--- config.mk ---
export PLATFORM = asap7
export DESIGN_NAME = mips_cpu_mem_ctrl
export DESIGN_NICKNAME = d
export VERILOG_FILES = /design/src/rtl/mips_cpu_mem_ctrl_pkg.sv /design/src/rtl/mips_cpu_mem_ctrl_load_align.sv /design/src/rtl/mips_cpu_mem_ctrl.sv
export SDC_FILE = /design/constraint.sdc
export NUM_CORES = 1
export LEC_CHECK = 0
export BUFFER_PORTS_ARGS = -buffer_cell BUFx2_ASAP7_75t_R
export CAP_MARGIN = 10
export CORE_ASPECT_RATIO = 0.5
export CORE_UTILIZATION = 54
export CORNER = BC
export CTS_CLUSTER_SIZE = 10
export DETAILED_ROUTE_END_ITERATION = 12
export PLACE_DENSITY = 0.86
export SYNTH_ARGS = -nofsm -noshare
export SYNTH_HDL_FRONTEND = slang
export SYNTH_SLANG_ARGS = --single-unit
--- constraint.sdc ---
# times in ps, capacitances in fF
create_clock -name clk -period 260 [get_ports clk]
set_input_delay 52 -clock clk [delete_from_list [all_inputs] [get_ports clk]]
set_output_delay 52 -clock clk [all_outputs]
set_load 10 [all_outputs]
--- src/rtl/mips_cpu_mem_ctrl_pkg.sv ---
// mips_cpu_pkg
// Shared types and constants for the MIPS multicycle CPU data-memory path.
// Contents:
//   mem_op_t    load/store operation code presented by the CPU MEM state
//   state_t     bus controller states (IDLE, BUS, RESP)
//   BE_*        Avalon byteenable patterns for word and half-word accesses
//   is_store    helper that classifies an op as a store
package mips_cpu_pkg;

  typedef enum logic [3:0] {
    OP_LB  = 4'd0,
    OP_LBU = 4'd1,
    OP_LH  = 4'd2,
    OP_LHU = 4'd3,
    OP_LW  = 4'd4,
    OP_LWL = 4'd5,
    OP_LWR = 4'd6,
    OP_SB  = 4'd7,
    OP_SH  = 4'd8,
    OP_SW  = 4'd9
  } mem_op_t;

  typedef enum logic [1:0] {
    ST_IDLE = 2'd0,
    ST_BUS  = 2'd1,
    ST_RESP = 2'd2
  } state_t;

  localparam logic [3:0] BE_WORD    = 4'b1111;
  localparam logic [3:0] BE_HALF_LO = 4'b0011;
  localparam logic [3:0] BE_HALF_HI = 4'b1100;

  function automatic logic is_store(input mem_op_t op);
    return (op == OP_SB) || (op == OP_SH) || (op == OP_SW);
  endfunction

endpackage

--- src/rtl/mips_cpu_mem_ctrl_load_align.sv ---
// mips_cpu_load_align
// Purely combinational load-result formatter. Picks the addressed lanes out of
// the Avalon read word and sign/zero-extends them, or merges them with the old
// rt value for the unaligned LWL/LWR pair. Store and unknown ops return 0.
// Ports:
//   op        registered load/store operation
//   offset    effective byte offset within the word (already forced for half/word ops)
//   readdata  word returned by the Avalon slave
//   rt_old    rt register value at request time (LWL/LWR merge source)
//   rsp_rdata formatted load result
module mips_cpu_load_align
  import mips_cpu_pkg::*;
(
  input  mem_op_t     op,
  input  logic [1:0]  offset,
  input  logic [31:0] readdata,
  input  logic [31:0] rt_old,
  output logic [31:0] rsp_rdata
);

  logic [4:0]  shamt;
  logic [31:0] shifted;

  // Byte offset in bits; the addressed lane lands at bit 0 after the shift.
  assign shamt   = {offset, 3'b000};
  assign shifted = readdata >> shamt;

  // LWL moves the low (k+1) memory bytes to the top of rt and keeps the rest
  // of rt; LWR moves the high (4-k) memory bytes to the bottom of rt.
  always_comb begin
    rsp_rdata = '0;
    case (op)
      OP_LB:   rsp_rdata = {{24{shifted[7]}}, shifted[7:0]};
      OP_LBU:  rsp_rdata = {24'd0, shifted[7:0]};
      OP_LH:   rsp_rdata = {{16{shifted[15]}}, shifted[15:0]};
      OP_LHU:  rsp_rdata = {16'd0, shifted[15:0]};
      OP_LW:   rsp_rdata = readdata;
      OP_LWL:  rsp_rdata = (readdata << (5'd24 - shamt)) | (rt_old & (32'h00FF_FFFF >> shamt));
      OP_LWR:  rsp_rdata = shifted | (rt_old & ~(32'hFFFF_FFFF >> shamt));
      default: rsp_rdata = '0;
    endcase
  end

endmodule

--- src/rtl/mips_cpu_mem_ctrl.sv ---
// mips_cpu_mem_ctrl
// Load/store bus controller between the multicycle CPU MEM state and an Avalon
// memory-mapped master. One request at a time: IDLE accepts, BUS holds the
// transaction through waitrequest, RESP pulses rsp_valid for one cycle.
// Optional build macro: MEM_CTRL_ALIGN_CHECK_EN rejects misaligned half/word
// accesses without a bus cycle (rsp_err=1). Without it, low address bits are
// ignored for half/word ops.
// Parameter:
//   WAIT_LIMIT  consecutive waitrequest-high cycles before abort (0 = never)
// Ports:
//   clk, rst                    clock, synchronous active-high reset
//   req_valid/req_ready         CPU request handshake
//   req_op/req_addr/req_wdata   operation, byte address, store data
//   req_rt_old                  old rt value for LWL/LWR
//   rsp_valid/rsp_rdata/rsp_err one-cycle response, load data, error flag
//   address/read/write          Avalon command (word-aligned address)
//   waitrequest                 Avalon stall
//   writedata/byteenable        Avalon store data and lanes
//   readdata                    Avalon load data
module mips_cpu_mem_ctrl
  import mips_cpu_pkg::*;
#(
  parameter int WAIT_LIMIT = 0
) (
  input  logic        clk,
  input  logic        rst,
  input  logic        req_valid,
  output logic        req_ready,
  input  logic [3:0]  req_op,
  input  logic [31:0] req_addr,
  input  logic [31:0] req_wdata,
  input  logic [31:0] req_rt_old,
  output logic        rsp_valid,
  output logic [31:0] rsp_rdata,
  output logic        rsp_err,
  output logic [31:0] address,
  output logic        read,
  output logic        write,
  input  logic        waitrequest,
  output logic [31:0] writedata,
  output logic [3:0]  byteenable,
  input  logic [31:0] readdata
);

  localparam logic [31:0] LIMIT = 32'(WAIT_LIMIT);

  state_t      state;
  mem_op_t     op_in;
  mem_op_t     op_q;
  logic [1:0]  off_in;
  logic [1:0]  off_q;
  logic [31:0] rt_old_q;
  logic [31:0] wait_cnt;
  logic [31:0] wait_next;
  logic [3:0]  be_in;
  logic [31:0] wdata_in;
  logic [31:0] load_data;
  logic        reject;

  assign op_in     = mem_op_t'(req_op);
  assign req_ready = (state == ST_IDLE);
  assign wait_next = wait_cnt + 32'd1;

  // Effective lane offset, byte enables and lane-replicated store data for the
  // incoming request. Half/word ops drop the low address bits they ignore.
  always_comb begin
    off_in   = req_addr[1:0];
    be_in    = BE_WORD;
    wdata_in = req_wdata;
    case (op_in)
      OP_LH, OP_LHU: off_in = {req_addr[1], 1'b0};
      OP_LW, OP_SW:  off_in = 2'b00;
      OP_SB: begin
        be_in    = 4'b0001 << req_addr[1:0];
        wdata_in = {4{req_wdata[7:0]}};
      end
      OP_SH: begin
        off_in   = {req_addr[1], 1'b0};
        be_in    = req_addr[1] ? BE_HALF_HI : BE_HALF_LO;
        wdata_in = {2{req_wdata[15:0]}};
      end
      default: ;
    endcase
  end

`ifdef MEM_CTRL_ALIGN_CHECK_EN
  // Misaligned half/word accesses are answered with an error and no bus cycle.
  always_comb begin
    reject = 1'b0;
    case (op_in)
      OP_LH, OP_LHU, OP_SH: reject = req_addr[0];
      OP_LW, OP_SW:         reject = |req_addr[1:0];
      default:              reject = 1'b0;
    endcase
  end
`else
  assign reject = 1'b0;
`endif

  mips_cpu_load_align u_load_align (
    .op        (op_q),
    .offset    (off_q),
    .readdata  (readdata),
    .rt_old    (rt_old_q),
    .rsp_rdata (load_data)
  );

  // Controller FSM; all bus and response outputs are registered here so they
  // stay stable for the whole BUS state.
  always_ff @(posedge clk) begin
    if (rst) begin
      state      <= ST_IDLE;
      op_q       <= OP_LB;
      off_q      <= 2'b00;
      rt_old_q   <= '0;
      wait_cnt   <= '0;
      read       <= 1'b0;
      write      <= 1'b0;
      address    <= '0;
      writedata  <= '0;
      byteenable <= '0;
      rsp_valid  <= 1'b0;
      rsp_err    <= 1'b0;
      rsp_rdata  <= '0;
    end else begin
      rsp_valid <= 1'b0;
      case (state)
        ST_IDLE: begin
          if (req_valid) begin
            op_q      <= op_in;
            off_q     <= off_in;
            rt_old_q  <= req_rt_old;
            wait_cnt  <= '0;
            rsp_rdata <= '0;
            rsp_err   <= 1'b0;
            if (reject) begin
              rsp_valid <= 1'b1;
              rsp_err   <= 1'b1;
              state     <= ST_RESP;
            end else begin
              address    <= {req_addr[31:2], 2'b00};
              writedata  <= wdata_in;
              byteenable <= be_in;
              read       <= ~is_store(op_in);
              write      <= is_store(op_in);
              state      <= ST_BUS;
            end
          end
        end
        ST_BUS: begin
          if (!waitrequest) begin
            read      <= 1'b0;
            write     <= 1'b0;
            rsp_valid <= 1'b1;
            rsp_rdata <= load_data;
            state     <= ST_RESP;
          end else begin
            wait_cnt <= wait_next;
            if ((LIMIT != 32'd0) && (wait_next == LIMIT)) begin
              read      <= 1'b0;
              write     <= 1'b0;
              rsp_valid <= 1'b1;
              rsp_err   <= 1'b1;
              rsp_rdata <= '0;
              state     <= ST_RESP;
            end
          end
        end
        ST_RESP: state <= ST_IDLE;
        default: state <= ST_IDLE;
      endcase
    end
  end

endmodule
---- After elaboration in Yosys (flattened, before gate mapping) ----
Cells that the tools add are included.
storage, ports and cells
  register bits after elaboration ......... 141
  input bits .............................. 136
  output and inout port bits .............. 105
  word-level logic and storage cells ...... 67
cells by class
  add/sub/neg operators ................... 1
  equality and inequality tests ........... 15
  shift-type cells ........................ 5
  mux-type cells .......................... 17
  bitwise gates (word level) .............. 7
  reduce and logical (&&, ||, !) cells .... 11
operators by type and width
  kind                   count
  $pmux 32 s7            1
  $pmux 32 s2            2
  $and 32x32->32         2
  $mux 32                2
  $or 32x32->32          2
  $not 32->32            1
  $shl 32x5->32          1
  $shr 24x5->32 const A  1
  $shr 32x5->32          1
  $shr 32x5->32 const A  1
  $eq 4x3->1 const B     5
  $eq 4x2->1 const B     4
  $eq 4x4->1 const B     2
  $pmux 2 s2             2
  $pmux 4 s2             1
  $sub 5x5->5 const A    1
  $eq 4x1->1 const B     1
  $logic_not 4->1        1
  $mux 1                 4
  $mux 2                 2
  $mux 4                 1
  $ne 2x2->1 const B     2
  $pmux 1 s2             2
  $reduce_and 2->1       2
  other kinds (9)        12

---- Logic depth before layout (Yosys ltp) ----
Gate-level depths: netlist (run 1).
  depth in word-level cells ............... 7
  gate-level depth with buffers ........... 7
  gate-level depth less buffers ........... 5

---- Hierarchy ----
Synthesis (run 1) repeated with hierarchy kept, for this count alone.
second synthesis, totals
  cells, all modules ...................... 912
  area total of the unflattened synthesis .. 114.307 um2
modules (own cells, without submodules)
  module               times used  cells each  area an instance (um2)  seq. area each (um2)
  mips_cpu_mem_ctrl    1           655         87.538                  41.116
  mips_cpu_load_align  1           257         26.769                  0.000

---- Worst setup path after synthesis (run 1) ----
Ideal clock, no wire load.
  path kind ............................... register -> register
  from .................................... register off_q[0]
  to ...................................... register rsp_rdata[18]
  library setup time ...................... 15.4 ps
  data arrival time ....................... 177.6 ps
  required time ........................... 244.6 ps
  setup slack ............................. 67.0 ps
  cell stages (with the launch flop) ...... 8
  path buffers ............................ 2
  clock period less this slack ............ 193.0 ps
  cells stage by stage .................... DFFHQNx1 INVx2 BUFx6f AO21x1 OA22x2 AND4x2 BUFx3 AO221x2
on the way
  word-level cells in the longest chain between the ends .. 7
  elaborated cells on any way between the ends .. 13
  classes of those cells .................. add/sub (1); shift (4); mux (3); bitwise (5)
ends and longest elaborated chain
  item                                                 line                                text
  start, declared                                      mips_cpu_mem_ctrl.sv:51             logic [1:0] off_q;
  start signal, assigned                               mips_cpu_mem_ctrl.sv:131            off_q <= off_in;
  branches (longest 4 deep; another with $sub 5x5->5)  -
  $pmux 32 s7 *                                        mips_cpu_mem_ctrl_load_align.sv:32  case (op)
  $mux 32 *                                            mips_cpu_mem_ctrl.sv:151            if (!waitrequest) begin
  $pmux 32 s2 *                                        mips_cpu_mem_ctrl.sv:127            case (state)
  end signal, assigned                                 mips_cpu_mem_ctrl.sv:155            rsp_rdata <= load_data;
  end, declared                                        mips_cpu_mem_ctrl.sv:34             output logic [31:0] rsp_rdata,
Mark *: on every way between the ends. The select of a mux whose other input is x is not followed.
A chain may end at the register's enable or synchronous reset.

---- Worst setup path after layout (run 1) ----
  from .................................... register off_q[1]
  to ...................................... register rsp_rdata[1]
Same word-level chain as after synthesis.

==> impl_metrics.env, run 1 <==
export IMPL_fin_ws_ps=30.0
export IMPL_ys_warn_count=1
export IMPL_min_delay_start="req_wdata[24]"
export IMPL_port_buffers=237
export IMPL_period_share_pct=88.5
export IMPL_synthTopCellsByArea="DFFHQNx1 (35%), OA211x2 (9.2%), INVx1 (5.1%), OA21x2 (4.7%), AO21x1 (4.3%)"
export IMPL_rrSetupSlack_ps=30
export IMPL_fin_area_um2=137
export IMPL_cts_path_max_buffers=2
export IMPL_fin_skew_ps=3.81
export IMPL_die_h_um=12.4
export IMPL_finalSetupViolCount=0
export IMPL_r2r_cells=6
export IMPL_preCtsSetupSlack_ps=20.7
export IMPL_arrival_ps=282
export IMPL_synth_ff_type="DFFHQNx1"
export IMPL_netlist_instances=918
export IMPL_drv_cap=0
export IMPL_synth_seq_area_share_pct=35.4
export IMPL_total_power_uw=2510
export IMPL_clock_sinks=141
export IMPL_nets=1254
export IMPL_yosysTopAreaCellShare_pct=35.4
export IMPL_drc=0
export IMPL_setup_tns_ps=0
export IMPL_cts_hold_buf=0
export IMPL_hold_path_end="writedata[24]"
export IMPL_dp_hpwl_mm=2.18
export IMPL_drive_gt1_share_pct=53.3
export IMPL_cellLeakagePower_uw=0.0868
export IMPL_grt_pass1_vias=9236
export IMPL_crit_path_cell_trace="BUFx6f, NOR2x2, NOR2x1, AO21x1, AO32x1, AO22x1"
export IMPL_finalHoldViolCount=0
export IMPL_drt_iter0_markers=244
export IMPL_drt_vias_per_instance=8.04
export IMPL_dr_total_vias=9700
export IMPL_cp_start_kind="flop"
export IMPL_max_stage_delay_ps=44
export IMPL_die_width_um=22.8
export IMPL_initial_utilization_pct=54.8
export IMPL_relSlewSlack_pct=57.6
export IMPL_grt_max_degree=48
export IMPL_cp_required_ps=312
export IMPL_cp_max_fo=46
export IMPL_worst_path_stages=6
export IMPL_status="finished, final reports clean"
export IMPL_grt_pass1_wl_mm=4.43
export IMPL_overflow=0
export IMPL_rsz0062_at_grt="false"
export IMPL_cts_resized=0
export IMPL_synthArstFlopShare_pct=0
export IMPL_crit_buf_inv=1
export IMPL_cp_slowest_cell="DFFHQNx1"
export IMPL_path_clk_slew_ps=12
export IMPL_peakVddDrop_v=0.00750
export IMPL_place_congestion=0.596
export IMPL_clock_latency_ps=62
export IMPL_maxSlewViolCount=0
export IMPL_routed_wl_mm=2.87
export IMPL_cpLargestDelayFamily="simple AND/OR/NAND/NOR gates"
export IMPL_root_buffer="BUFx4"
export IMPL_rows=38
export IMPL_ys_ff_latch=141
export IMPL_syn2layout_area_growth_pct=17.7
export IMPL_synth_top_cell_by_area="DFFHQNx1"
export IMPL_syn_area_per_cell_um2=0.127
export IMPL_synth_cell_area_um2=116
export IMPL_cts_htree_levels=4
export IMPL_r2r_end="rsp_rdata[1]"
export IMPL_final_antenna_net_count=0
export IMPL_power_density_mw_per_mm2=18300
export IMPL_cts_buffers=17
export IMPL_die_area_um2=282
export IMPL_crit_type="flop to flop"
export IMPL_hold_class="primary input to flop"
export IMPL_core_area_um2=212
export IMPL_io_pin_count=241
export IMPL_cts_setup_buffers=0
export IMPL_hold_depth=2
export IMPL_grt_util_all_layers_pct=12.3
export IMPL_firstDrtPassIters=4
export IMPL_insertedDiodeCount=0
export IMPL_tightestPinTransition_ps=136
export IMPL_regToRegStartpoint="off_q[1]"
export IMPL_place_area_um2=132
export IMPL_ys_types=36
export IMPL_end_kind="flop"
export IMPL_wl_per_cell_um=2.38
export IMPL_min_period_ps=230
export IMPL_cts_tree="built"
export IMPL_fmax_mhz=4350
-- layout make-up --
cell class	count	area, µm²
clock buffers	25	4.81
clock inverters	7	0.569
multi-input cells	559	62.5
inverters	139	6.15
well taps	76	2.22
repair buffers	257	19.4
flip-flops and latches	141	41.1
fillers	1078	75.3
tie cells	3	0.131
-- registers in the layout, indices dropped and copies added, names as in the netlist --
register	flops
writedata	32
address	30
read	1
op_q	4
rt_old_q	32
state	2
byteenable	4
rsp_valid	1
rsp_rdata	32
off_q	2
write	1
-- layout by cell type (no fill, tap or decap), types with 2 or more instances in the layout --
cell type	synthesis	routed
AND2x2	53	53
AND2x4	5	5
AND3x1	5	4
AND3x2	1	2
AND4x1	5	5
AO211x2	19	19
AO21x1	57	57
AO221x1	14	14
AO221x2	10	10
AO222x2	6	6
AO22x1	22	22
AO32x1	33	33
AOI211x1	9	9
AOI21x1	11	11
BUFx10	0	16
BUFx2	62	240
BUFx24	0	2
BUFx3	8	14
BUFx4f	3	3
BUFx6f	3	6
DFFHQNx1	141	141
INVx1	135	134
INVx2	4	5
INVx3	0	5
INVx5	0	2
NAND2x1	42	41
NOR2x1	23	23
OA211x2	92	92
OA21x2	54	54
OA31x2	8	8
OAI21x1	3	3
OAI22x1	9	9
OR2x2	56	56
OR3x1	18	18
TIELOx1	1	3
-- cells in the mapped netlist, types with 6 or more instances --
cell / count
AO221x1: 14
BUFx3: 8
AOI21x1: 11
AO211x2: 19
BUFx2: 62
NOR2x1: 23
OA21x2: 54
AO221x2: 10
OA211x2: 92
AND2x2: 53
OAI22x1: 9
INVx1: 135
OR3x1: 18
AO22x1: 22
AO21x1: 57
AOI211x1: 9
AO32x1: 33
NAND2x1: 42
DFFHQNx1: 141
OA31x2: 8
AO222x2: 6
OR2x2: 56
-- routing by layer --
layer,GRT usage (%),up-vias,routed length (µm)
M4,3.97,215,342
M3,24.1,854,1330
M2,26.8,5009,970
M6,0,0,0
M7,0,-,0
M1,-,3622,-
M5,5.71,0,225
-- worst max path at each step --
stage               from            end
2_1_floorplan   off_q[0]  rsp_rdata[18]
3_3_place_gp   req_op[0]  writedata[31]
3_5_place_dp   req_op[0]  writedata[31]
4_1_cts         state[1]      req_ready
5_1_grt         off_q[1]   rsp_rdata[1]
6_report        off_q[1]   rsp_rdata[1]
-- metrics by stage --
stage               std cells  hold WS (ps)  util, %
floorplan                 920          34.5        -
global route             1207          2.20     64.5
detailed placement       1175          36.5     62.0
CTS                      1207          2.97     64.5
global placement         1175          35.4     62.0
finish                   1207          5.89     64.5
-- cell families after synthesis --
| kind of cell | Yosys count | share of synthesized area [%] |
|---|---|---|
| buffers and inverters | 217 | 10.9 |
| other | 1 | 0.0376 |
| AOI/OAI and AO/OA | 348 | 37.4 |
| DFF | 141 | 35.4 |
| and+or+nand+nor | 211 | 16.3 |
-- power breakdown --
group	internal (µW)	switching [µW]
Sequential	902	34.2
Combinational	299	407
Clock	522	345
Note: power is estimated with default switching activity, not from simulation.
==> run 2, diff against run 1 <==
- CORE_ASPECT_RATIO: 0.5 -> not set
- SYNTH_HIERARCHICAL: not set -> 1
- SYNTH_MINIMUM_KEEP_SIZE: not set -> 0
==> run 2 against run 1 <==
  * Area after synthesis decreased by 1.7%
  * Critical path depth up 3
  * Worst hold slack better by 1.5 ps
  * Clock-buffer cell count is 1 higher
  * Clock power up 3.3%
  * Utilization is 0.70 points higher
  * Synthesized cell count shrank 0.65%
  * Sequential cell count unchanged
  * Via count shrank 5.3%
==> impl_metrics.env, run 2 <==
export IMPL_cts_path_max_buffers=2
export IMPL_cts_htree_levels=4
export IMPL_finalSetupViolCount=0
export IMPL_grt_util_all_layers_pct=12.1
export IMPL_syn2layout_area_growth_pct=18.1
export IMPL_cp_start_kind="flop"
export IMPL_p_switching_uw=769
export IMPL_setup_tns_ps=0
export IMPL_nFillCells=1060
export IMPL_min_period_ps=241
export IMPL_crit_path_cell_trace="INVx1, BUFx6f, NAND2x1, OA211x2, OR3x1, AOI21x1, BUFx3, OR2x6, AO22x2"
export IMPL_cpLargestDelayFamily="buffers and inverters"
export IMPL_maxSlewViolCount=0
export IMPL_synth_common_cells="INVx1 (151), DFFHQNx1 (141), OA211x2 (94)"
export IMPL_total_power_uw=2540
export IMPL_place_congestion=0.607
export IMPL_arrival_ps=293
export IMPL_worst_path_stages=9
export IMPL_yosysTopAreaCellShare_pct=36.0
export IMPL_seq_area_um2=41.1
export IMPL_cts_setup_buffers=0
export IMPL_ys_warn_count=33
export IMPL_nets=1250
export IMPL_regToRegStartpoint="off_q[1]"
export IMPL_endpoint="rsp_rdata[31]"
export IMPL_combPwrFrac_pct=28.3
export IMPL_peakVddDrop_v=0.00647
export IMPL_r2r_cells=9
export IMPL_die_area_um2=274
export IMPL_syn_area_per_cell_um2=0.125
export IMPL_cp_slowest_cell="DFFHQNx1"
export IMPL_use_m2_pct=26.0
export IMPL_drv_cap=0
export IMPL_synth_seq_area_share_pct=36.0
export IMPL_cp_required_ps=312
export IMPL_grt_max_degree=76
export IMPL_grt_pass1_wl_mm=4.32
export IMPL_startpoint="off_q[1]"
export IMPL_crit_type="flop to flop"
export IMPL_grt_pass1_vias=8532
export IMPL_hold_class="primary input to flop"
export IMPL_max_stage_delay_ps=40
export IMPL_clock_sinks=141
export IMPL_cts_buffers=17
export IMPL_synthArstFlopShare_pct=0
export IMPL_status="finished, final reports clean"
export IMPL_crit_buf_inv=3
export IMPL_fin_ws_ps=18.8
export IMPL_rsz0062_at_grt="false"
export IMPL_insertedDiodeCount=0
export IMPL_cellLeakagePower_uw=0.0887
export IMPL_clock_latency_ps=64
export IMPL_firstDrtPassIters=4
export IMPL_netSwitchingFraction_pct=30.3
export IMPL_dp_hpwl_mm=2.09
export IMPL_initial_utilization_pct=55.2
export IMPL_overflow=0
export IMPL_multiInputGateArea_um2=59.3
export IMPL_fmax_mhz=4150
export IMPL_rrSetupSlack_ps=19
export IMPL_clkPwrFrac_pct=35.3
export IMPL_synth_ff_type="DFFHQNx1"
export IMPL_die_width_um=16.5
export IMPL_die_h_um=16.5
export IMPL_grtUsagem3_pct=22.7
export IMPL_end_kind="flop"
export IMPL_netlist_instances=912
export IMPL_synth_cell_area_um2=114
export IMPL_largestRegisters="rsp_rdata x32, rt_old_q x32, writedata x32"
export IMPL_synthTopCellsByArea="DFFHQNx1 (36%), OA211x2 (9.6%), OR2x2 (6.1%), INVx1 (5.8%), AND2x2 (4.6%)"
export IMPL_power_frac_seq_pct=36.4
export IMPL_drt_iter0_markers=272
export IMPL_dr_total_vias=9189
export IMPL_root_buffer="BUFx4"
export IMPL_p_int_uw=1770
export IMPL_busiest_layer="M2"
export IMPL_io_pin_count=241
export IMPL_final_antenna_net_count=0
export IMPL_synth_top_cell_by_area="DFFHQNx1"
export IMPL_cts_tree="built"
export IMPL_path_clk_slew_ps=12
export IMPL_cts_hold_buf=0
export IMPL_layout_common_cells="BUFx2 (239), INVx1 (151), DFFHQNx1 (141)"
export IMPL_drc=0
export IMPL_power_density_mw_per_mm2=18800
export IMPL_port_buffers=237
export IMPL_m4_usage_pct=6.20
export IMPL_period_share_pct=92.8
export IMPL_finalHoldViolCount=0
export IMPL_wl_per_cell_um=2.28
export IMPL_cts_resized=0
export IMPL_utilization_pct=65.2
export IMPL_relSlewSlack_pct=67.6
export IMPL_drt_vias_per_instance=7.46
export IMPL_core_area_um2=207
export IMPL_drive_gt1_share_pct=57.1
export IMPL_tightestPinTransition_ps=104
export IMPL_routed_wl_mm=2.82
export IMPL_rows=53
export IMPL_ys_ff_latch=141
export IMPL_ys_types=45
export IMPL_r2r_end="rsp_rdata[31]"
export IMPL_fin_skew_ps=5.86
export IMPL_synth_most_common_cell="INVx1"
export IMPL_final_common_cell="BUFx2"
export IMPL_cp_max_fo=41
export IMPL_preCtsSetupSlack_ps=19.5
==> run 2: logic make-up after synthesis <==
kind of cell	count (synthesis)	share of synthesized area, %
XOR/XNOR	1	0.140
other	1	0.0383
buffers and inverters	228	12.2
flip-flops	141	36.0
AND/OR/NAND/NOR	239	19.4
AO/OA/AOI/OAI	302	32.2
==> run 2: cell type report <==
cell class / instances / area share, %
tie: 3 / 0.0972
timing repair buffer: 252 / 14.0
tap: 106 / 2.29
clock inverter: 5 / 0.356
multi-input combinational: 542 / 43.9
sequential: 141 / 30.4
inverter: 157 / 5.18
clock buffer: 26 / 3.77
==> run 2: worst min path at each step <==
| stage | from | depth (start not counted) | slack, ps | endpoint |
|---|---|---|---|---|
| 3_3_place_gp | byteenable[2] | 1 | 42 | byteenable[2] |
| 5_1_grt | req_rt_old[10] | 2 | 5 | rt_old_q[10] |
| 3_5_place_dp | byteenable[1] | 1 | 42 | byteenable[1] |
| 4_1_cts | req_addr[11] | 2 | 7 | address[11] |
| 6_report | req_addr[11] | 2 | 7 | address[11] |
| 2_1_floorplan | byteenable[0] | 1 | 41 | byteenable[0] |
==> run 2: power by group through the flow <==
stage / Combinational [µW] / Clock, µW / Sequential, µW
floorplan: 592 / 0 / 943
global placement: 708 / 0 / 945
detailed placement: 712 / 0 / 946
CTS: 714 / 901 / 923
global route: 740 / 927 / 924
finish: 717 / 896 / 922
==> run 2: metrics by stage <==
step,instances,instance area [µm²],hold slack [ps]
2_1_floorplan,914,114,40.5
3_3_place_gp,1201,129,42.5
3_5_place_dp,1201,129,42.0
4_1_cts,1232,135,7.49
5_1_grt,1232,135,4.70
6_report,1232,135,7.42
==> run 2: layer usage <==
layer | part of all wire [%] | routed length, µm
M7 | 0 | 0
M5 | 5.3 | 150
M4 | 14 | 386
M3 | 46 | 1300
M2 | 35 | 980
M6 | 0 | 0
